### config.mk
export PLATFORM = asap7
export DESIGN_NAME = dftprobe_chain
export DESIGN_NICKNAME = d
export VERILOG_FILES = /design/src/rtl/dftprobe_chain.sv
export SDC_FILE = /design/constraint.sdc
export NUM_CORES = 1
export LEC_CHECK = 0
export BUFFER_PORTS_ARGS = -buffer_cell BUFx2_ASAP7_75t_R
export CORE_ASPECT_RATIO = 1.5
export CORE_UTILIZATION = 46
export CORNER = TC
export DETAILED_ROUTE_END_ITERATION = 6
export HOLD_SLACK_MARGIN = 2.0
export PLACE_DENSITY = 0.76
export RECOVER_POWER = 25
export SYNTH_ARGS = -nofsm -noshare
export SYNTH_HDL_FRONTEND = slang
export SYNTH_SLANG_ARGS = --single-unit
### constraint.sdc
# times in ps, capacitances in fF
create_clock -name CELCLK -period 270 [get_ports CELCLK]
set_input_delay 13.5 -clock CELCLK [delete_from_list [all_inputs] [get_ports CELCLK]]
set_output_delay 13.5 -clock CELCLK [all_outputs]
set_load 1 [all_outputs]
### src/rtl/dftprobe_chain.sv
// Purpose : serial DFT probe chain; capture channel inputs, shift them out on tdo, update a hold register that drives o.
// Latency : capture/update take one cycle, shift takes NCH cycles; done pulses the cycle after the final edge.
// Backpress: none; requests arriving while busy are dropped rather than queued, so callers must wait for done.
//
// Ports:
//   CELCLK / CELRSTN      clock, asynchronous active-low reset
//   CELV / CELG / CELSUB  supply, ground and substrate pins (no logic function)
//   i / o                 per-channel functional input; output is i (ten=0) or the hold register (ten=1)
//   ten                   test enable (0 = functional pass-through, all requests ignored)
//   tdi / tdo             serial test data in / out (tdo is always the shift register LSB)
//   cap / shf / upd       capture, shift and update requests, sampled only in IDLE (cap > shf > upd)
//   busy / done           FSM not idle / one-cycle completion pulse
module dftprobe_chain #(
    parameter int NCH  = 8,    // 2..64 channels
    parameter int CNTW = 4     // 2**CNTW must exceed NCH so the counter can hold NCH
) (
    input  logic           CELCLK,
    input  logic           CELRSTN,
    input  logic           CELV,
    input  logic           CELG,
    input  logic           CELSUB,
    input  logic [NCH-1:0] i,
    output logic [NCH-1:0] o,
    input  logic           ten,
    input  logic           tdi,
    output logic           tdo,
    input  logic           cap,
    input  logic           shf,
    input  logic           upd,
    output logic           busy,
    output logic           done
);

    typedef enum logic [1:0] {
        IDLE  = 2'd0,
        CAPT  = 2'd1,
        SHIFT = 2'd2,
        UPDT  = 2'd3
    } state_t;

    localparam logic [CNTW-1:0] CNT_LOAD = CNTW'(NCH);
    localparam logic [CNTW-1:0] CNT_ONE  = CNTW'(1);

    state_t          state_q, state_d;
    logic [NCH-1:0]  sr_q, sr_d;
    logic [NCH-1:0]  hr_q, hr_d;
    logic [CNTW-1:0] cnt_q, cnt_d;
    logic            done_q, done_d;

    // Power pins exist only for the physical cell footprint; fold them into a
    // deliberately unused net so they stay visibly connected in the netlist.
    logic unused_supply;
    assign unused_supply = CELV ^ CELG ^ CELSUB;

    always_comb begin
        state_d = state_q;
        sr_d    = sr_q;
        hr_d    = hr_q;
        cnt_d   = cnt_q;
        done_d  = 1'b0;

        unique case (state_q)
            IDLE: begin
                // Requests are only honoured in test mode; functional mode
                // leaves the chain completely untouched.
                if (ten) begin
                    if (cap) begin
                        state_d = CAPT;
                    end else if (shf) begin
                        state_d = SHIFT;
                        cnt_d   = CNT_LOAD;
                    end else if (upd) begin
                        state_d = UPDT;
                    end
                end
            end

            CAPT: begin
                state_d = IDLE;
                if (ten) begin
                    sr_d   = i;
                    done_d = 1'b1;
                end
            end

            SHIFT: begin
                // Leaving test mode mid-shift aborts silently: no shift on
                // this edge, partial contents retained, no done pulse.
                if (!ten) begin
                    state_d = IDLE;
                end else begin
                    sr_d  = {tdi, sr_q[NCH-1:1]};
                    cnt_d = cnt_q - CNT_ONE;
                    if (cnt_q == CNT_ONE) begin
                        state_d = IDLE;
                        done_d  = 1'b1;
                    end
                end
            end

            UPDT: begin
                state_d = IDLE;
                if (ten) begin
                    hr_d   = sr_q;
                    done_d = 1'b1;
                end
            end

            default: begin
                state_d = IDLE;
            end
        endcase
    end

    always_ff @(posedge CELCLK or negedge CELRSTN) begin
        if (!CELRSTN) begin
            state_q <= IDLE;
            sr_q    <= '0;
            hr_q    <= '0;
            cnt_q   <= '0;
            done_q  <= 1'b0;
        end else begin
            state_q <= state_d;
            sr_q    <= sr_d;
            hr_q    <= hr_d;
            cnt_q   <= cnt_d;
            done_q  <= done_d;
        end
    end

    assign o    = ten ? hr_q : i;
    assign tdo  = sr_q[0];
    assign busy = (state_q != IDLE);
    assign done = done_q;

endmodule

### asap7_excerpts/config.mk
# Excerpt of asap7/config.mk
# The design's config.mk overrides what is set with ?=.
export DONT_USE_CELLS          = *x1p*_ASAP7* *xp*_ASAP7*
export DONT_USE_CELLS          += SDF* ICG*
export IO_PLACER_H             ?= M4
export IO_PLACER_V             ?= M5
export PLACE_DENSITY ?= 0.60
export MIN_ROUTING_LAYER       ?= M2
export MIN_CLK_ROUTING_LAYER   ?= M4
export MAX_ROUTING_LAYER       ?= M7
### asap7_excerpts/tech.lef
# Excerpt of asap7/lef/asap7_tech_1x_201209.lef
LAYER M2
  TYPE ROUTING ;
  DIRECTION HORIZONTAL ;
  WIDTH 0.018 ;
  PITCH 0.045 0.036 ;
END M2
LAYER M3
  TYPE ROUTING ;
  DIRECTION VERTICAL ;
  PITCH 0.036 ;
  WIDTH 0.018 ;
END M3
LAYER M4
  TYPE ROUTING ;
  DIRECTION HORIZONTAL ;
  PITCH 0.048 ;
  WIDTH 0.024 ;
END M4
LAYER M5
  TYPE ROUTING ;
  DIRECTION VERTICAL ;
  PITCH 0.048 ;
  WIDTH 0.024 ;
END M5
LAYER M6
  TYPE ROUTING ;
  DIRECTION HORIZONTAL ;
  PITCH 0.064 ;
  WIDTH 0.032 ;
END M6
LAYER M7
  TYPE ROUTING ;
  DIRECTION VERTICAL ;
  PITCH 0.064 ;
  WIDTH 0.032 ;
  TYPE ROUTING ;
  DIRECTION VERTICAL ;
END M7
# Excerpt of asap7/lef/asap7sc7p5t_28_R_1x_220121a.lef
SITE asap7sc7p5t
  CLASS CORE ;
  SIZE 0.054 BY 0.270 ;
END asap7sc7p5t
### asap7_excerpts/setRC.tcl
# Excerpt of asap7/setRC.tcl
# Resistance in kohm and capacitance in fF, per um of wire. Final timing uses extracted values instead.
set_layer_rc -layer M2 -resistance 4.62311E-02 -capacitance 1.84542E-01
set_layer_rc -layer M3 -resistance 3.63251E-02 -capacitance 1.53955E-01
set_layer_rc -layer M4 -resistance 2.03083E-02 -capacitance 1.89434E-01
set_layer_rc -layer M5 -resistance 1.93005E-02 -capacitance 1.71593E-01
set_layer_rc -layer M6 -resistance 1.18619E-02 -capacitance 1.76146E-01
set_layer_rc -layer M7 -resistance 1.25311E-02 -capacitance 1.47030E-01
set_wire_rc -signal -resistance 3.23151E-02 -capacitance 1.73323E-01
set_wire_rc -clock -resistance 5.13971E-02 -capacitance 1.44549E-01
### asap7_excerpts/cells.lib
/* An excerpt, not the whole library; the values are those that the flow read. It holds, for a
   selection of cell families, the type with the most total area after synthesis of the first run.
   It also covers part of the worst setup path after synthesis of the first run. Some of that path's
   arcs have their delay table, with only the index points near the path's slews and loads. Of an
   arc's conditions, only those that set its delay on the path are kept. Further tables are
   examples, with their first few index points only. Units and nominal conditions, the same in each
   file, are given once. Other cells, attributes and tables are omitted. */
/* asap7/lib/NLDM/asap7sc7p5t_AO_RVT_TT_nldm_211120.lib.gz */
library (asap7sc7p5t_AO_RVT_TT_nldm_211120) {
  delay_model : table_lookup;
  capacitive_load_unit (1,ff);
  leakage_power_unit : "1pW";
  time_unit : "1ps";
  voltage_unit : "1V";
  input_threshold_pct_fall : 50;
  input_threshold_pct_rise : 50;
  nom_temperature : 25;
  nom_voltage : 0.7;
  output_threshold_pct_fall : 50;
  output_threshold_pct_rise : 50;
  slew_lower_threshold_pct_fall : 10;
  slew_lower_threshold_pct_rise : 10;
  slew_upper_threshold_pct_fall : 90;
  slew_upper_threshold_pct_rise : 90;
  operating_conditions (PVT_0P7V_25C) {
    process : 1;
    temperature : 25;
    voltage : 0.7;
  }
  cell (AOI21x1_ASAP7_75t_R) {
    area : 0.11664;
    leakage_power () {
      value : 126.959;
    }
    pin (Y) {
      direction : output;
      function : "(!A1 * !B) + (!A2 * !B)";
      max_capacitance : 23.04;
    }
    pin (A1) {
      direction : input;
      capacitance : 1.11252;
      rise_capacitance : 1.09883;
      fall_capacitance : 1.11252;
    }
    pin (A2) {
      direction : input;
      capacitance : 0.963289;
      rise_capacitance : 0.963289;
      fall_capacitance : 0.962465;
    }
    pin (B) {
      direction : input;
      capacitance : 1.13437;
      rise_capacitance : 1.13437;
      fall_capacitance : 1.1324;
    }
  }
}
/* asap7/lib/NLDM/asap7sc7p5t_INVBUF_RVT_TT_nldm_220122.lib.gz */
library (asap7sc7p5t_INVBUF_RVT_TT_nldm_211120) {
  lu_table_template (delay_template_7x7_x1) {
    variable_1 : input_net_transition;
    variable_2 : total_output_net_capacitance;
  }
  cell (BUFx6f_ASAP7_75t_R) {
    area : 0.1458;
    pin (Y) {
      direction : output;
      function : "A";
      max_capacitance : 184.32;
      timing () {
        related_pin : "A";
        timing_sense : positive_unate;
        timing_type : combinational;
        cell_fall (delay_template_7x7_x1) {
          index_1 ("20, 40");
          index_2 ("5.76, 11.52");
          values ( \
            "23.4789, 27.2467", \
            "29.6023, 33.501" \
          );
        }
      }
    }
    pin (A) {
      direction : input;
      capacitance : 1.20287;
      rise_capacitance : 1.20169;
      fall_capacitance : 1.20287;
    }
  }
}
/* asap7/lib/NLDM/asap7sc7p5t_OA_RVT_TT_nldm_211120.lib.gz */
library (asap7sc7p5t_OA_RVT_TT_nldm_211120) {
  lu_table_template (delay_template_7x7_x1) {
    variable_1 : input_net_transition;
    variable_2 : total_output_net_capacitance;
  }
  cell (OA211x2_ASAP7_75t_R) {
    area : 0.11664;
    pin (Y) {
      direction : output;
      function : "(A1 * B * C) + (A2 * B * C)";
      max_capacitance : 92.16;
      timing () {
        related_pin : "B";
        timing_sense : positive_unate;
        timing_type : combinational;
        when : "(A1 * A2 * C)";
        cell_fall (delay_template_7x7_x1) {
          index_1 ("10, 20");
          index_2 ("1.44, 2.88, 5.76");
          values ( \
            "36.8354, 40.8781, 47.2683", \
            "40.1358, 44.159, 50.5925" \
          );
        }
      }
    }
    pin (A1) {
      direction : input;
      capacitance : 0.488092;
      rise_capacitance : 0.483123;
      fall_capacitance : 0.488092;
    }
    pin (A2) {
      direction : input;
      capacitance : 0.516908;
      rise_capacitance : 0.516651;
      fall_capacitance : 0.516908;
    }
    pin (B) {
      direction : input;
      capacitance : 0.393812;
      rise_capacitance : 0.393812;
      fall_capacitance : 0.387549;
    }
    pin (C) {
      direction : input;
      capacitance : 0.404454;
      rise_capacitance : 0.404454;
      fall_capacitance : 0.395856;
    }
  }
}
/* asap7/lib/NLDM/asap7sc7p5t_SEQ_RVT_TT_nldm_220123.lib */
library (asap7sc7p5t_SEQ_RVT_TT_nldm_220123) {
  lu_table_template (delay_template_7x7) {
    variable_1 : input_net_transition;
    variable_2 : total_output_net_capacitance;
  }
  power_lut_template (passive_power_template_7x1) {
    variable_1 : input_transition_time;
  }
  cell (DFFASRHQNx1_ASAP7_75t_R) {
    area : 0.37908;
    leakage_power () {
      value : 288.555;
    }
    pin (QN) {
      direction : output;
      function : "IQN";
      max_capacitance : 46.08;
      timing () {
        related_pin : "CLK";
        timing_sense : non_unate;
        timing_type : rising_edge;
        cell_fall (delay_template_7x7) {
          index_1 ("5, 10, 20");
          index_2 ("0.72, 1.44");
          values ( \
            "52.3163, 58.133", \
            "54.0278, 59.8579", \
            "57.3852, 63.2169" \
          );
        }
      }
    }
    pin (CLK) {
      direction : input;
      capacitance : 0.462899;
      rise_capacitance : 0.462899;
      fall_capacitance : 0.461096;
      internal_power () {
        when : "(!D * !RESETN * !SETN * !QN)";
        rise_power (passive_power_template_7x1) {
          index_1 ("5, 10, 20");
          values ( \
            "0.267014, 0.264108, 0.259228" \
          );
        }
      }
    }
    pin (D) {
      direction : input;
      capacitance : 0.561679;
      rise_capacitance : 0.561679;
      fall_capacitance : 0.558755;
    }
    pin (RESETN) {
      direction : input;
      capacitance : 0.73979;
      rise_capacitance : 0.73979;
      fall_capacitance : 0.737324;
    }
    pin (SETN) {
      direction : input;
      capacitance : 1.07945;
      rise_capacitance : 1.07724;
      fall_capacitance : 1.07945;
    }
    ff (IQN,IQNN) {
      clear : "!SETN";
      clocked_on : "CLK";
      next_state : "!D";
      preset : "!RESETN";
    }
  }
}
/* asap7/lib/NLDM/asap7sc7p5t_SIMPLE_RVT_TT_nldm_211120.lib.gz */
library (asap7sc7p5t_SIMPLE_RVT_TT_nldm_211120) {
  lu_table_template (delay_template_7x7_x1) {
    variable_1 : input_net_transition;
    variable_2 : total_output_net_capacitance;
  }
  cell (AND2x2_ASAP7_75t_R) {
    area : 0.08748;
    leakage_power () {
      value : 149.786;
    }
    pin (Y) {
      direction : output;
      function : "(A * B)";
      max_capacitance : 92.16;
      timing () {
        related_pin : "B";
        timing_sense : positive_unate;
        timing_type : combinational;
        cell_fall (delay_template_7x7_x1) {
          index_1 ("10, 20, 40");
          index_2 ("1.44, 2.88");
          values ( \
            "20.6979, 23.8095", \
            "24.3725, 27.4639", \
            "30.8326, 34.0313" \
          );
        }
      }
    }
    pin (A) {
      direction : input;
      capacitance : 0.483326;
      rise_capacitance : 0.483326;
      fall_capacitance : 0.470103;
    }
    pin (B) {
      direction : input;
      capacitance : 0.526322;
      rise_capacitance : 0.526025;
      fall_capacitance : 0.526322;
    }
  }
  cell (XOR2x2_ASAP7_75t_R) {
    area : 0.16038;
    pin (Y) {
      direction : output;
      function : "(A * !B) + (!A * B)";
      max_capacitance : 92.16;
      timing () {
        related_pin : "A";
        timing_sense : positive_unate;
        timing_type : combinational;
        when : "!B";
        cell_fall (delay_template_7x7_x1) {
          index_1 ("10, 20");
          index_2 ("1.44, 2.88");
          values ( \
            "27.5639, 31.1877", \
            "30.7629, 34.3756" \
          );
        }
      }
    }
    pin (A) {
      direction : input;
      capacitance : 0.920837;
      rise_capacitance : 0.839147;
      fall_capacitance : 0.920837;
    }
    pin (B) {
      direction : input;
      capacitance : 0.972031;
      rise_capacitance : 0.972031;
      fall_capacitance : 0.964337;
    }
  }
}
[Cells and area after synthesis of the first run, for the excerpt's cell types]
Instances and area
  DFFASRHQNx1: count 23, area 8.719 um^2
  AOI21x1: count 16, area 1.866 um^2
  AND2x2: count 12, area 1.050 um^2
  OA211x2: count 9, area 1.050 um^2
  BUFx6f: count 2, area 0.292 um^2
  XOR2x2: count 1, area 0.160 um^2
  types not in the excerpt (17): count 75, area 6.226 um^2
  total: count 138, area 19.362 um^2

[Cell delays on the worst setup path before layout of the first run]
OpenSTA, ideal clock, no wires.
Start of the path
  path type: reg-to-reg
  launch clock arrival: 0.0 ps
Arcs
  DFFASRHQNx1: timing arc CLK -> QN, edges rise -> fall, input transition 0.0 ps, load capacitance 1.20 fF, arc delay 54.5 ps, output arrival 54.5 ps
  BUFx6f: timing arc A -> Y, edges fall -> fall, input transition 25.6 ps, load capacitance 7.95 fF, arc delay 26.6 ps, output arrival 81.1 ps
  XOR2x2: timing arc A -> Y, edges fall -> fall, input transition 14.1 ps, load capacitance 1.52 fF, arc delay 29.1 ps, output arrival 110.2 ps
  AND2x2: timing arc B -> Y, edges fall -> fall, input transition 12.3 ps, load capacitance 2.71 fF, arc delay 24.3 ps, output arrival 134.5 ps
  OA211x2: timing arc B -> Y, edges fall -> fall, input transition 14.2 ps, load capacitance 1.13 fF, arc delay 37.4 ps, output arrival 171.9 ps
  AOI21x1: timing arc B -> Y, edges fall -> rise, input transition 14.5 ps, load capacitance 0.56 fF, arc delay 12.5 ps, output arrival 184.3 ps
At the end point
  data arrival time: 184.3 ps
  required time: 241.5 ps
  setup slack: 57.2 ps

==> tab_implementation.tex, run 1 <==
\begin{tabular}{lr}
\hline
Metric & Value \\
\hline
\multicolumn{2}{l}{\textbf{CTS}} \\
\quad CTS Root Cell & BUFx2\_ASAP7\_75t\_R \\
\quad Post-CTS Resized & 0 \\
\quad Setup Buffers After CTS & 0 \\
\quad Sink Count & 23 \\
\quad CTS buffer count & 3 \\
\quad Clock-pin slew reported for the worst setup and hold paths after clock tree synthesis & 39 ps \\
\quad CTS tree & done \\
\quad Worst skew pair latency & 48 ps \\
\quad H-tree depth & 1 \\
\quad Maximum number of buffers from clock root to sink & 2 \\
\multicolumn{2}{l}{\textbf{Yosys}} \\
\quad Combined area of all synthesized cells & 19.4 µm² \\
\quad Proportion of synthesized chip area in sequential cells & 45.0\% \\
\quad Number of library cell types mapped by synthesis & 23 \\
\quad Synth Warn \# & 1 \\
\quad Post-synthesis instance total & 138 \\
\quad Largest cells by area after synthesis & DFFASRHQNx1\_ASAP7\_75t\_R 45\%, AOI21x1\_ASAP7\_75t\_R 9.6\%, AND2x2\_ASAP7\_75t\_R 5.4\%, OA211x2\_ASAP7\_75t\_R 5.4\%, NAND2x1\_ASAP7\_75t\_R 5.0\% \\
\quad Top-area cell type share of the netlist area & 45.0\% \\
\quad Number of storage elements in the synthesis netlist & 23 \\
\quad Average cell area after synthesis & 0.140 µm² \\
\quad Async set-reset flop share out of synthesis & 100\% \\
\quad Dominant synthesized flop cell & DFFASRHQNx1\_ASAP7\_75t\_R \\
\quad Cell taking the most area after synthesis & DFFASRHQNx1\_ASAP7\_75t\_R \\
\multicolumn{2}{l}{\textbf{Placed design}} \\
\quad Port-buffer cells & 25 \\
\quad Post-placement worst setup slack & 49.6 ps \\
\quad Routability cong. & 0.498 \\
\quad Post-detailed-placement half-perimeter wirelength & 276 µm \\
\multicolumn{2}{l}{\textbf{Critical path}} \\
\quad Reg2Reg Launch Point & state\_q[0] \\
\quad Capture point of the worst path & sr\_q[7] \\
\quad CP startpoint kind & flop \\
\quad Req. time, crit path & 307 ps \\
\quad FF-to-FF End & sr\_q[7] \\
\quad R2R Setup Slk & 46 ps \\
\quad Worst Reg-to-Reg Cells & 3 \\
\quad Class of the most critical setup path & flop to flop \\
\quad Maximum fanout along the worst path & 9 \\
\quad Critical path arrival & 261 ps \\
\quad Worst setup EP type & flop \\
\quad Critical Path Start & state\_q[0] \\
\multicolumn{2}{l}{\textbf{Pwr}} \\
\quad Part of the power in the clock network & 13.0\% \\
\quad Peak ir drop on the vdd network & 6300 µV \\
\quad Power density over cell area & 14200 nW/µm² \\
\quad Int Pwr & 0.227 mW \\
\quad Switching part of the total & 35.3\% \\
\quad Final Power & 0.350 mW \\
\quad Psw & 0.124 mW \\
\quad Leakage power & 16.6 nW \\
\quad Share of power burned in combinational logic & 34.0\% \\
\quad Seq pwr share & 53.0\% \\
\multicolumn{2}{l}{\textbf{Die}} \\
\quad X dimension of the die & 7.30 µm \\
\quad Initial core utilization & 47.2\% \\
\quad I/O pins & 29 \\
\quad Area enclosed by the die boundary & 72.6 µm² \\
\quad Die height & 9.95 µm \\
\quad Floorplan Core Area & 41.0 µm² \\
\quad Number of core rows & 29 \\
\multicolumn{2}{l}{\textbf{Layout}} \\
\quad Footprint of the flip-flops and latches & 8.72 µm² \\
\quad Footprint of the multi-input gates & 8.95 µm² \\
\quad Number of antenna repair diodes & 0 \\
\quad Post-layout net count & 217 \\
\quad Area growth, synth to finish & 27.3\% \\
\quad Fraction of layout instances using a drive strength above 1 & 38.9\% \\
\quad Number of filler instances in the final layout & 232 \\
\multicolumn{2}{l}{\textbf{Timing}} \\
\quad Part of the cycle the worst path needs & 83.1\% \\
\quad Slew of the pin with the lowest slew margin & 101 ps \\
\quad Setup tns final & 0 ps \\
\quad Worst-case clock skew & 4.03 ps \\
\quad Finish-stage setup viols & 0 \\
\quad Crit path setup slack, layout & 45.6 ps \\
\quad Worst slew margin relative to its limit & 68.6\% \\
\quad F\_max & 4460 MHz \\
\quad Crit path time final & 224 ps \\
\quad Number of slew-limit violations in the final report & 0 \\
\quad Final hold violation count & 0 \\
\quad Unrepaired setup endpoints after global routing & no \\
\multicolumn{2}{l}{\textbf{Route}} \\
\quad Pre-antenna DRT Iters & 2 \\
\quad Post-DR wirelength/cell & 1.39 µm \\
\quad Number of remaining DRC errors & 0 \\
\quad Total vias in the final route & 1408 \\
\quad Final wirelength & 356 µm \\
\quad Vias per cell & 5.50 \\
\quad Remaining antenna violation count after routing & 0 \\
\quad Iter 0 DRT Violations & 29 \\
\multicolumn{2}{l}{\textbf{GRT}} \\
\quad Gr usage total & 6.43\% \\
\quad Largest net degree at the start of global routing & 24 \\
\quad Grt total ovfl & 0 \\
\quad Number of global-route vias before repair & 1411 \\
\quad First-pass GRT wire length & 603 µm \\
\multicolumn{2}{l}{\textbf{Job}} \\
\quad Max Cap Violations & 0 \\
\multicolumn{2}{l}{\textbf{Outcome}} \\
\quad Run status & completed \\
\multicolumn{2}{l}{\textbf{Min path}} \\
\quad Classification of the worst-slack hold path & primary input to async pin \\
\hline
\end{tabular}
cell usage after synthesis, drive strengths merged (3+ instances only):
cell       count
AND4           3
AND2          12
OAI21          8
OA211          9
BUF            8
OA21           7
NAND2         11
AOI21         16
OR3            8
DFFASRHQN     23
AO21           4
INV           19
power by group through the flow:
stage	Clock, mW	Sequential (mW)	Combinational [mW]
final	0.0456	0.186	0.119
after global routing	0.0488	0.189	0.126
after CTS	0.0460	0.186	0.119
after detailed placement	0	0.190	0.116
after global placement	0	0.188	0.113
after floorplan	0	0.184	0.0934
cell type report:
type,instances,area share (%)
inverter,19,3.55
clock buffer,4,1.18
timing repair buffer,42,12.7
tie,23,4.08
tap,58,6.86
sequential,23,35.4
multi-input combinational,87,36.3
per-layer routing:
| layer | vias to the layer above | global-route usage (%) | routed length, µm |
|---|---|---|---|
| M4 | 17 | 1.97 | 34 |
| M5 | 0 | 2.06 | 10 |
| M1 | 560 | - | - |
| M2 | 750 | 12.2 | 114 |
| M7 | - | 0 | 0 |
| M6 | 0 | 0 | 0 |
| M3 | 81 | 14.6 | 196 |
flip-flops by register name (all words and copies together), names as in the netlist:
name,flops
hr_q,8
sr_q,8
cnt_q,4
state_q,2
done,1
critical path: stages, from the launching register on:
cell	delay, ps
DFFASRHQNx1_ASAP7_75t_R	84
XOR2x2_ASAP7_75t_R	40
NAND2x1_ASAP7_75t_R	47
OA21x2_ASAP7_75t_R	40
logic make-up (layout without fill, tap and decap cells):
kind of cell | count (synthesis) | in the layout | share of synthesized area, %
compound gates | 46 | 46 | 26.9
xor+xnor | 1 | 1 | 0.828
buf+inv | 27 | 65 | 8.51
flops | 23 | 23 | 45.0
other cells | 1 | 23 | 0.226
simple gates | 40 | 40 | 18.5
metrics by stage:
step,instances,util [%],hold slack (ps),area [µm²]
after floorplan,160,-,-7.66,20.3
after global placement,239,57.1,32.2,23.4
after detailed placement,239,57.1,33.1,23.4
after CTS,256,60.1,3.85,24.7
after global routing,256,60.1,5.02,24.7
final,256,60.1,3.00,24.7
cell usage in the layout, fill, tap and decap left out, types with 7 or more instances in the layout:
master,n
BUFx2_ASAP7_75t_R,42
OAI21x1_ASAP7_75t_R,8
NAND2x1_ASAP7_75t_R,11
INVx1_ASAP7_75t_R,18
TIEHIx1_ASAP7_75t_R,23
OA21x2_ASAP7_75t_R,7
OA211x2_ASAP7_75t_R,9
AOI21x1_ASAP7_75t_R,16
AND2x2_ASAP7_75t_R,12
DFFASRHQNx1_ASAP7_75t_R,23
OR3x1_ASAP7_75t_R,8
worst min path at each step:
stage	cells after the start	from	slack, ps	endpoint
after global placement	1	CELRSTN	32	sr_q[1]
final	3	CELRSTN	3	sr_q[0]
after floorplan	0	CELRSTN	-8	cnt_q[0]
after detailed placement	1	CELRSTN	33	sr_q[1]
after CTS	3	CELRSTN	4	sr_q[1]
after global routing	3	CELRSTN	5	sr_q[1]
what timing repair did:
action / CTS / global route
setup endpoints to repair: 0 / 0
hold endpoints to repair: 33 / 0
hold buffers: 13 / 0
(Power assumes the default switching activity.)
==> inputs of run 2 (changes only) <==
--- a/config.mk
+++ b/config.mk
@@ -5,6 +5,7 @@
 export SDC_FILE = /design/constraint.sdc
 export NUM_CORES = 1
 export LEC_CHECK = 0
+export ABC_AREA = 1
 export BUFFER_PORTS_ARGS = -buffer_cell BUFx2_ASAP7_75t_R
 export CORE_ASPECT_RATIO = 1.5
 export CORE_UTILIZATION = 46
==> constraint.sdc (replaced) <==
# times in ps, capacitances in fF
create_clock -name CELCLK -period 225 [get_ports CELCLK]
set_input_delay 11.25 -clock CELCLK [delete_from_list [all_inputs] [get_ports CELCLK]]
set_output_delay 11.25 -clock CELCLK [all_outputs]
set_load 1 [all_outputs]
==> tab_implementation.tex, run 2 <==
\begin{tabular}{lr}
\hline
Metric & Value \\
\hline
\multicolumn{2}{l}{\textbf{Layout}} \\
\quad Biggest registers after layout & hr\_q: 8 flops, sr\_q: 8 flops, cnt\_q: 4 flops \\
\quad Number of non-filler instances in the completed layout & 282 \\
\quad Number of filler instances in the final layout & 244 \\
\quad Number of antenna repair diodes & 0 \\
\quad Post-layout net count & 241 \\
\quad Area growth, synth to finish & 30.4\% \\
\quad Leading cell types in the layout, fill and taps excluded & 45 x BUFx2\_ASAP7\_75t\_R, 24 x OAI21x1\_ASAP7\_75t\_R, 23 x DFFASRHQNx1\_ASAP7\_75t\_R, 23 x TIEHIx1\_ASAP7\_75t\_R, 20 x NAND2x1\_ASAP7\_75t\_R \\
\quad Most common cell after layout, fill and taps aside & BUFx2\_ASAP7\_75t\_R \\
\quad Fraction of layout instances using a drive strength above 1 & 32.9\% \\
\multicolumn{2}{l}{\textbf{CTS}} \\
\quad Maximum number of buffers from clock root to sink & 2 \\
\quad Clock-pin slew reported for the worst setup and hold paths after clock tree synthesis & 38 ps \\
\quad CTS Root Cell & BUFx2\_ASAP7\_75t\_R \\
\quad CTS buffer count & 3 \\
\quad H-tree depth & 1 \\
\quad Sink Count & 23 \\
\quad CTS tree & done \\
\quad Post-CTS Resized & 0 \\
\quad Worst skew pair latency & 49 ps \\
\multicolumn{2}{l}{\textbf{Outcome}} \\
\quad Run status & completed \\
\multicolumn{2}{l}{\textbf{Die}} \\
\quad Floorplan Core Area & 43.7 µm² \\
\quad Area enclosed by the die boundary & 76.1 µm² \\
\quad Die height & 10.2 µm \\
\quad X dimension of the die & 7.46 µm \\
\quad I/O pins & 29 \\
\quad Number of core rows & 30 \\
\quad Initial core utilization & 47.1\% \\
\multicolumn{2}{l}{\textbf{Pwr}} \\
\quad Part of the power in the clock network & 10.6\% \\
\quad Seq pwr share & 35.7\% \\
\quad Psw & 0.271 mW \\
\quad Power density over cell area & 24200 nW/µm² \\
\quad Int Pwr & 0.380 mW \\
\quad Switching part of the total & 41.7\% \\
\quad Peak ir drop on the vdd network & 9440 µV \\
\quad Leakage power & 16.9 nW \\
\quad Share of power burned in combinational logic & 53.7\% \\
\multicolumn{2}{l}{\textbf{Timing}} \\
\quad Setup tns final & 0 ps \\
\quad Worst-case clock skew & 4.77 ps \\
\quad Final hold violation count & 0 \\
\quad F\_max & 4750 MHz \\
\quad Number of slew-limit violations in the final report & 0 \\
\quad Worst hold slack after final layout & 6.89 ps \\
\quad Part of the cycle the worst path needs & 93.6\% \\
\quad Finish-stage setup viols & 0 \\
\quad Slew of the pin with the lowest slew margin & 103 ps \\
\quad Crit path time final & 211 ps \\
\quad Unrepaired setup endpoints after global routing & no \\
\quad Worst slew margin relative to its limit & 67.9\% \\
\multicolumn{2}{l}{\textbf{GRT}} \\
\quad Largest net degree at the start of global routing & 24 \\
\quad First-pass GRT wire length & 576 µm \\
\quad Gr usage total & 5.77\% \\
\quad Grt total ovfl & 0 \\
\quad Number of global-route vias before repair & 1390 \\
\multicolumn{2}{l}{\textbf{Route}} \\
\quad Remaining antenna violation count after routing & 0 \\
\quad Number of remaining DRC errors & 0 \\
\quad Total vias in the final route & 1441 \\
\quad Vias per cell & 5.11 \\
\quad Iter 0 DRT Violations & 29 \\
\quad Post-DR wirelength/cell & 1.18 µm \\
\quad Pre-antenna DRT Iters & 2 \\
\quad Final wirelength & 332 µm \\
\multicolumn{2}{l}{\textbf{Min path}} \\
\quad Classification of the worst-slack hold path & primary input to flop \\
\multicolumn{2}{l}{\textbf{Yosys}} \\
\quad Top-area cell type share of the netlist area & 42.3\% \\
\quad Dominant synthesized flop cell & DFFASRHQNx1\_ASAP7\_75t\_R \\
\quad Number of library cell types mapped by synthesis & 21 \\
\quad Number of storage elements in the synthesis netlist & 23 \\
\quad Most frequent cell after synthesis & OAI21x1\_ASAP7\_75t\_R \\
\quad Post-synthesis instance total & 152 \\
\quad Synth Warn \# & 1 \\
\quad Proportion of synthesized chip area in sequential cells & 42.3\% \\
\quad Largest cells by area after synthesis & DFFASRHQNx1\_ASAP7\_75t\_R 42\%, OAI21x1\_ASAP7\_75t\_R 14\%, NAND2x1\_ASAP7\_75t\_R 8.5\%, NOR2x1\_ASAP7\_75t\_R 7.6\%, AO21x1\_ASAP7\_75t\_R 7.2\% \\
\quad Async set-reset flop share out of synthesis & 100\% \\
\quad Combined area of all synthesized cells & 20.6 µm² \\
\quad Cell taking the most area after synthesis & DFFASRHQNx1\_ASAP7\_75t\_R \\
\quad Top cells by instance count after synthesis & 24 x OAI21x1\_ASAP7\_75t\_R, 23 x DFFASRHQNx1\_ASAP7\_75t\_R, 20 x NAND2x1\_ASAP7\_75t\_R \\
\quad Average cell area after synthesis & 0.136 µm² \\
\multicolumn{2}{l}{\textbf{Critical path}} \\
\quad Critical path arrival & 247 ps \\
\quad Req. time, crit path & 262 ps \\
\quad CP startpoint kind & flop \\
\quad Maximum fanout along the worst path & 6 \\
\quad Worst setup EP type & flop \\
\quad Class of the most critical setup path & flop to flop \\
\multicolumn{2}{l}{\textbf{Job}} \\
\quad Max Cap Violations & 0 \\
\multicolumn{2}{l}{\textbf{Placed design}} \\
\quad Post-detailed-placement half-perimeter wirelength & 256 µm \\
\quad Cell count after placement & 260 \\
\quad Routability cong. & 0.474 \\
\quad Port-buffer cells & 25 \\
\hline
\end{tabular}
==> run 2: kinds of logic (layout without fill, tap and decap cells) <==
group / after synthesis / after routing / share of synthesized area [%]
AO/OA/AOI/OAI: 53 / 53 / 27.0
AND/OR/NAND/NOR: 49 / 49 / 22.6
flip-flops: 23 / 23 / 42.3
other: 1 / 23 / 0.212
buffers and inverters: 26 / 74 / 7.86
==> run 2: final timing paths <==
| check | slack (ps) | end | from | cells past startpoint |
|---|---|---|---|---|
| max in group asynchronous | 180 | state_q[1] | CELRSTN | 4 |
| min in group asynchronous | 13 | hr_q[0] | CELRSTN | 4 |
| worst min-delay path | 7 | sr_q[7] | i[7] | 5 |
| worst max register to register | 14 | state_q[0] | state_q[0] | 7 |
| worst max-delay path | 14 | state_q[0] | state_q[0] | 7 |
| worst min register to register | 67 | sr_q[0] | sr_q[0] | 3 |
==> run 2: routing by layer <==
metal / wire (µm) / vias to the layer above / global-route usage [%]
M7: 0 / - / 0
M5: 17 / 0 / 2.34
M4: 16 / 20 / 1.12
M1: - / 602 / -
M2: 113 / 772 / 11.4
M3: 184 / 47 / 13.0
M6: 0 / 0 / 0
==> run 2: critical path: stages (launching register included) <==
cell	delay, ps
DFFASRHQNx1_ASAP7_75t_R	68
BUFx3_ASAP7_75t_R	31
NAND2x2_ASAP7_75t_R	19
INVx2_ASAP7_75t_R	14
NAND2x1_ASAP7_75t_R	14
NOR2x1_ASAP7_75t_R	19
NOR3x1_ASAP7_75t_R	15
BUFx2_ASAP7_75t_R	20
==> run 2: final cells by class <==
type / count / area, µm² / share of cell area [%]
tie cells: 23 / 1.01 / 3.75
clock buffers: 4 / 0.423 / 1.57
well taps: 60 / 1.75 / 6.51
flip-flops and latches: 23 / 8.72 / 32.5
inverters: 20 / 0.919 / 3.42
repair buffers: 50 / 3.82 / 14.2
multi-input cells: 102 / 10.2 / 38.1
==> run 2: what timing repair did <==
action | in CTS | in global routing
setup buffers | 0 | 1
setup endpoints to repair | 0 | 2
hold buffers | 17 | 0
hold endpoints to repair | 33 | 0
==> run 2: per-stage QoR <==
stage / area [µm²] / util (%) / power [mW] / worst slack, ps
floorplan: 21.6 / - / 0.519 / 5.01
detailed placement: 25.1 / 57.4 / 0.574 / 9.73
CTS: 26.8 / 61.2 / 0.652 / 3.43
finish: 26.9 / 61.4 / 0.651 / 14.4
global route: 26.9 / 61.4 / 0.679 / 4.99
global placement: 25.1 / 57.4 / 0.572 / 9.93
==> run 2: power groups by stage <==
stage	Sequential (mW)	Combinational, mW	Clock, mW
final	0.232	0.350	0.0689
after global routing	0.236	0.369	0.0736
after CTS	0.234	0.348	0.0699
after detailed placement	0.238	0.336	0
after global placement	0.237	0.334	0
after floorplan	0.235	0.284	0
==> inputs of run 3 (changes only) <==
--- a/config.mk
+++ b/config.mk
@@ -14,6 +14,7 @@
 export HOLD_SLACK_MARGIN = 2.0
 export PLACE_DENSITY = 0.76
 export RECOVER_POWER = 25
+export REMOVE_ABC_BUFFERS = 1
 export SYNTH_ARGS = -nofsm -noshare
 export SYNTH_HDL_FRONTEND = slang
 export SYNTH_SLANG_ARGS = --single-unit
==> tab_implementation.tex, run 3 (synthesized netlist as in run 2, its figures left out) <==
\begin{tabular}{lr}
\hline
Metric & Value \\
\hline
\multicolumn{2}{l}{\textbf{Placed design}} \\
\quad Post-detailed-placement half-perimeter wirelength & 253 µm \\
\quad Port-buffer cells & 25 \\
\quad Cell count after placement & 263 \\
\quad Placed Area & 25.5 µm² \\
\quad Routability cong. & 0.488 \\
\multicolumn{2}{l}{\textbf{GRT}} \\
\quad Grt total ovfl & 0 \\
\quad Number of global-route vias before repair & 1475 \\
\quad First-pass GRT wire length & 588 µm \\
\quad Largest net degree at the start of global routing & 24 \\
\quad Gr usage total & 5.84\% \\
\multicolumn{2}{l}{\textbf{Pwr}} \\
\quad Share of power burned in combinational logic & 55.9\% \\
\quad Int Pwr & 0.374 mW \\
\quad Switching part of the total & 41.9\% \\
\quad Part of the power in the clock network & 8.2\% \\
\quad Leakage power & 17.2 nW \\
\quad Psw & 0.270 mW \\
\quad Peak ir drop on the vdd network & 8380 µV \\
\quad Seq pwr share & 35.9\% \\
\quad Power density over cell area & 23800 nW/µm² \\
\multicolumn{2}{l}{\textbf{Critical path}} \\
\quad Class of the most critical setup path & flop to flop \\
\quad Capture point of the worst path & sr\_q[4] \\
\quad Critical path arrival & 246 ps \\
\quad Family with the most delay on the worst path & flip-flops \\
\quad FF-to-FF End & sr\_q[4] \\
\quad Number of stages on the worst setup path & 5 \\
\quad Critical Path Start & state\_q[0] \\
\quad Worst setup EP type & flop \\
\quad Maximum fanout along the worst path & 8 \\
\quad CP startpoint kind & flop \\
\quad Critical-path cell with the highest stage delay & DFFASRHQNx1\_ASAP7\_75t\_R \\
\quad Req. time, crit path & 255 ps \\
\quad R2R Setup Slk & 9 ps \\
\quad Worst path cell trace & BUFx3, NOR2x2, OR3x1, BUFx6f, OAI21x1 \\
\quad Maximum single-stage delay on the critical path & 68 ps \\
\quad Buffers plus inverters on the worst setup path & 2 \\
\quad Worst Reg-to-Reg Cells & 5 \\
\quad Reg2Reg Launch Point & state\_q[0] \\
\multicolumn{2}{l}{\textbf{Route}} \\
\quad Remaining antenna violation count after routing & 0 \\
\quad Vias per cell & 5.07 \\
\quad Final wirelength & 330 µm \\
\quad Pre-antenna DRT Iters & 2 \\
\quad Iter 0 DRT Violations & 18 \\
\quad Post-DR wirelength/cell & 1.16 µm \\
\quad Number of remaining DRC errors & 0 \\
\quad Total vias in the final route & 1439 \\
\multicolumn{2}{l}{\textbf{Timing}} \\
\quad Setup tns final & 0 ps \\
\quad Final hold violation count & 0 \\
\quad Slew of the pin with the lowest slew margin & 103 ps \\
\quad Worst-case clock skew & 4.58 ps \\
\quad Worst slew margin relative to its limit & 67.7\% \\
\quad Part of the cycle the worst path needs & 96.2\% \\
\quad Worst hold slack after final layout & 4.09 ps \\
\quad Unrepaired setup endpoints after global routing & no \\
\quad Number of slew-limit violations in the final report & 0 \\
\quad Finish-stage setup viols & 0 \\
\quad Crit path time final & 216 ps \\
\quad F\_max & 4620 MHz \\
\multicolumn{2}{l}{\textbf{CTS}} \\
\quad Clock-pin slew reported for the worst setup and hold paths after clock tree synthesis & 38 ps \\
\quad Worst skew pair latency & 48 ps \\
\quad CTS tree & done \\
\quad CTS Root Cell & BUFx2\_ASAP7\_75t\_R \\
\quad Sink Count & 23 \\
\quad CTS buffer count & 3 \\
\quad Maximum number of buffers from clock root to sink & 2 \\
\quad H-tree depth & 1 \\
\multicolumn{2}{l}{\textbf{Layout}} \\
\quad Biggest registers after layout & hr\_q: 8 flops, sr\_q: 8 flops, cnt\_q: 4 flops \\
\quad Area growth, synth to finish & 31.1\% \\
\quad Number of antenna repair diodes & 0 \\
\quad Leading cell types in the layout, fill and taps excluded & 45 x BUFx2\_ASAP7\_75t\_R, 24 x OAI21x1\_ASAP7\_75t\_R, 23 x DFFASRHQNx1\_ASAP7\_75t\_R, 23 x TIEHIx1\_ASAP7\_75t\_R, 20 x NAND2x1\_ASAP7\_75t\_R \\
\quad Post-layout net count & 243 \\
\quad Most common cell after layout, fill and taps aside & BUFx2\_ASAP7\_75t\_R \\
\quad Number of non-filler instances in the completed layout & 284 \\
\quad Area of all placed cells without fillers & 27.0 µm² \\
\quad Fraction of layout instances using a drive strength above 1 & 33.0\% \\
\quad Number of filler instances in the final layout & 246 \\
\quad Fin util & 61.8\% \\
\multicolumn{2}{l}{\textbf{Die}} \\
\quad Floorplan Core Area & 43.7 µm² \\
\quad X dimension of the die & 7.46 µm \\
\quad I/O pins & 29 \\
\quad Die height & 10.2 µm \\
\quad Initial core utilization & 47.1\% \\
\quad Number of core rows & 30 \\
\quad Area enclosed by the die boundary & 76.1 µm² \\
\multicolumn{2}{l}{\textbf{Outcome}} \\
\quad Run status & completed \\
\multicolumn{2}{l}{\textbf{Min path}} \\
\quad Classification of the worst-slack hold path & primary input to flop \\
\multicolumn{2}{l}{\textbf{Job}} \\
\quad Max Cap Violations & 0 \\
\hline
\end{tabular}
==> run 3: worst min path at each step <==
stage | start | endpoint | slack [ps] | cells past startpoint
floorplan | CELRSTN | cnt_q[0] | -10 | 0
global placement | CELRSTN | hr_q[0] | 31 | 1
detailed placement | CELRSTN | hr_q[0] | 30 | 1
CTS | cap | state_q[1] | 4 | 5
global route | cap | state_q[1] | 2 | 5
finish | cap | state_q[1] | 4 | 5
==> run 3: routing by layer <==
| layer | share of wire (%) | wire [µm] | track usage, % |
|---|---|---|---|
| M7 | 0 | 0 | 0 |
| M6 | 0 | 0 | 0 |
| M2 | 35 | 117 | 11.7 |
| M3 | 52 | 172 | 13.0 |
| M5 | 4.2 | 14 | 2.45 |
| M4 | 7.6 | 25 | 1.17 |
==> run 3: area by class of cell <==
cell class / count / area [µm²] / share of cell area [%]
Multi-Input combinational cell: 102 / 10.2 / 37.8
Timing Repair Buffer: 52 / 4.13 / 15.3
Sequential cell: 23 / 8.72 / 32.3
Clock buffer: 4 / 0.292 / 1.08
Tap cell: 60 / 1.75 / 6.48
Tie cell: 23 / 1.01 / 3.72
Inverter: 20 / 0.904 / 3.35
==> run 3: tightest hold or removal path, cell delays in order <==
cell and delay, ps:
BUFx2_ASAP7_75t_R 13, BUFx2_ASAP7_75t_R 17, INVx1_ASAP7_75t_R 10, NAND2x1_ASAP7_75t_R 14, OAI21x1_ASAP7_75t_R 9
==> run 3: metrics by stage <==
stage | setup WS [ps] | power [mW]
floorplan | -19.3 | 0.503
global placement | 12.6 | 0.583
detailed placement | 10.1 | 0.586
CTS | 6.79 | 0.645
global route | 3.40 | 0.673
finish | 8.66 | 0.644
==> run 3: power by group through the flow <==
| stage | Sequential, mW | Clock, mW | Combinational, mW |
|---|---|---|---|
| after floorplan | 0.239 | 0 | 0.264 |
| after global placement | 0.237 | 0 | 0.346 |
| after detailed placement | 0.237 | 0 | 0.349 |
| after CTS | 0.233 | 0.0538 | 0.358 |
| after global routing | 0.236 | 0.0582 | 0.379 |
| final | 0.231 | 0.0529 | 0.360 |
==> run 3: repair_timing <==
item                                   4_1_cts  5_1_grt
setup buffers                                0        1
setup endpoints to repair                    0        2
gates resized for setup                      0        0
hold buffers                                16        0
endpoints found under the hold margin       33        0
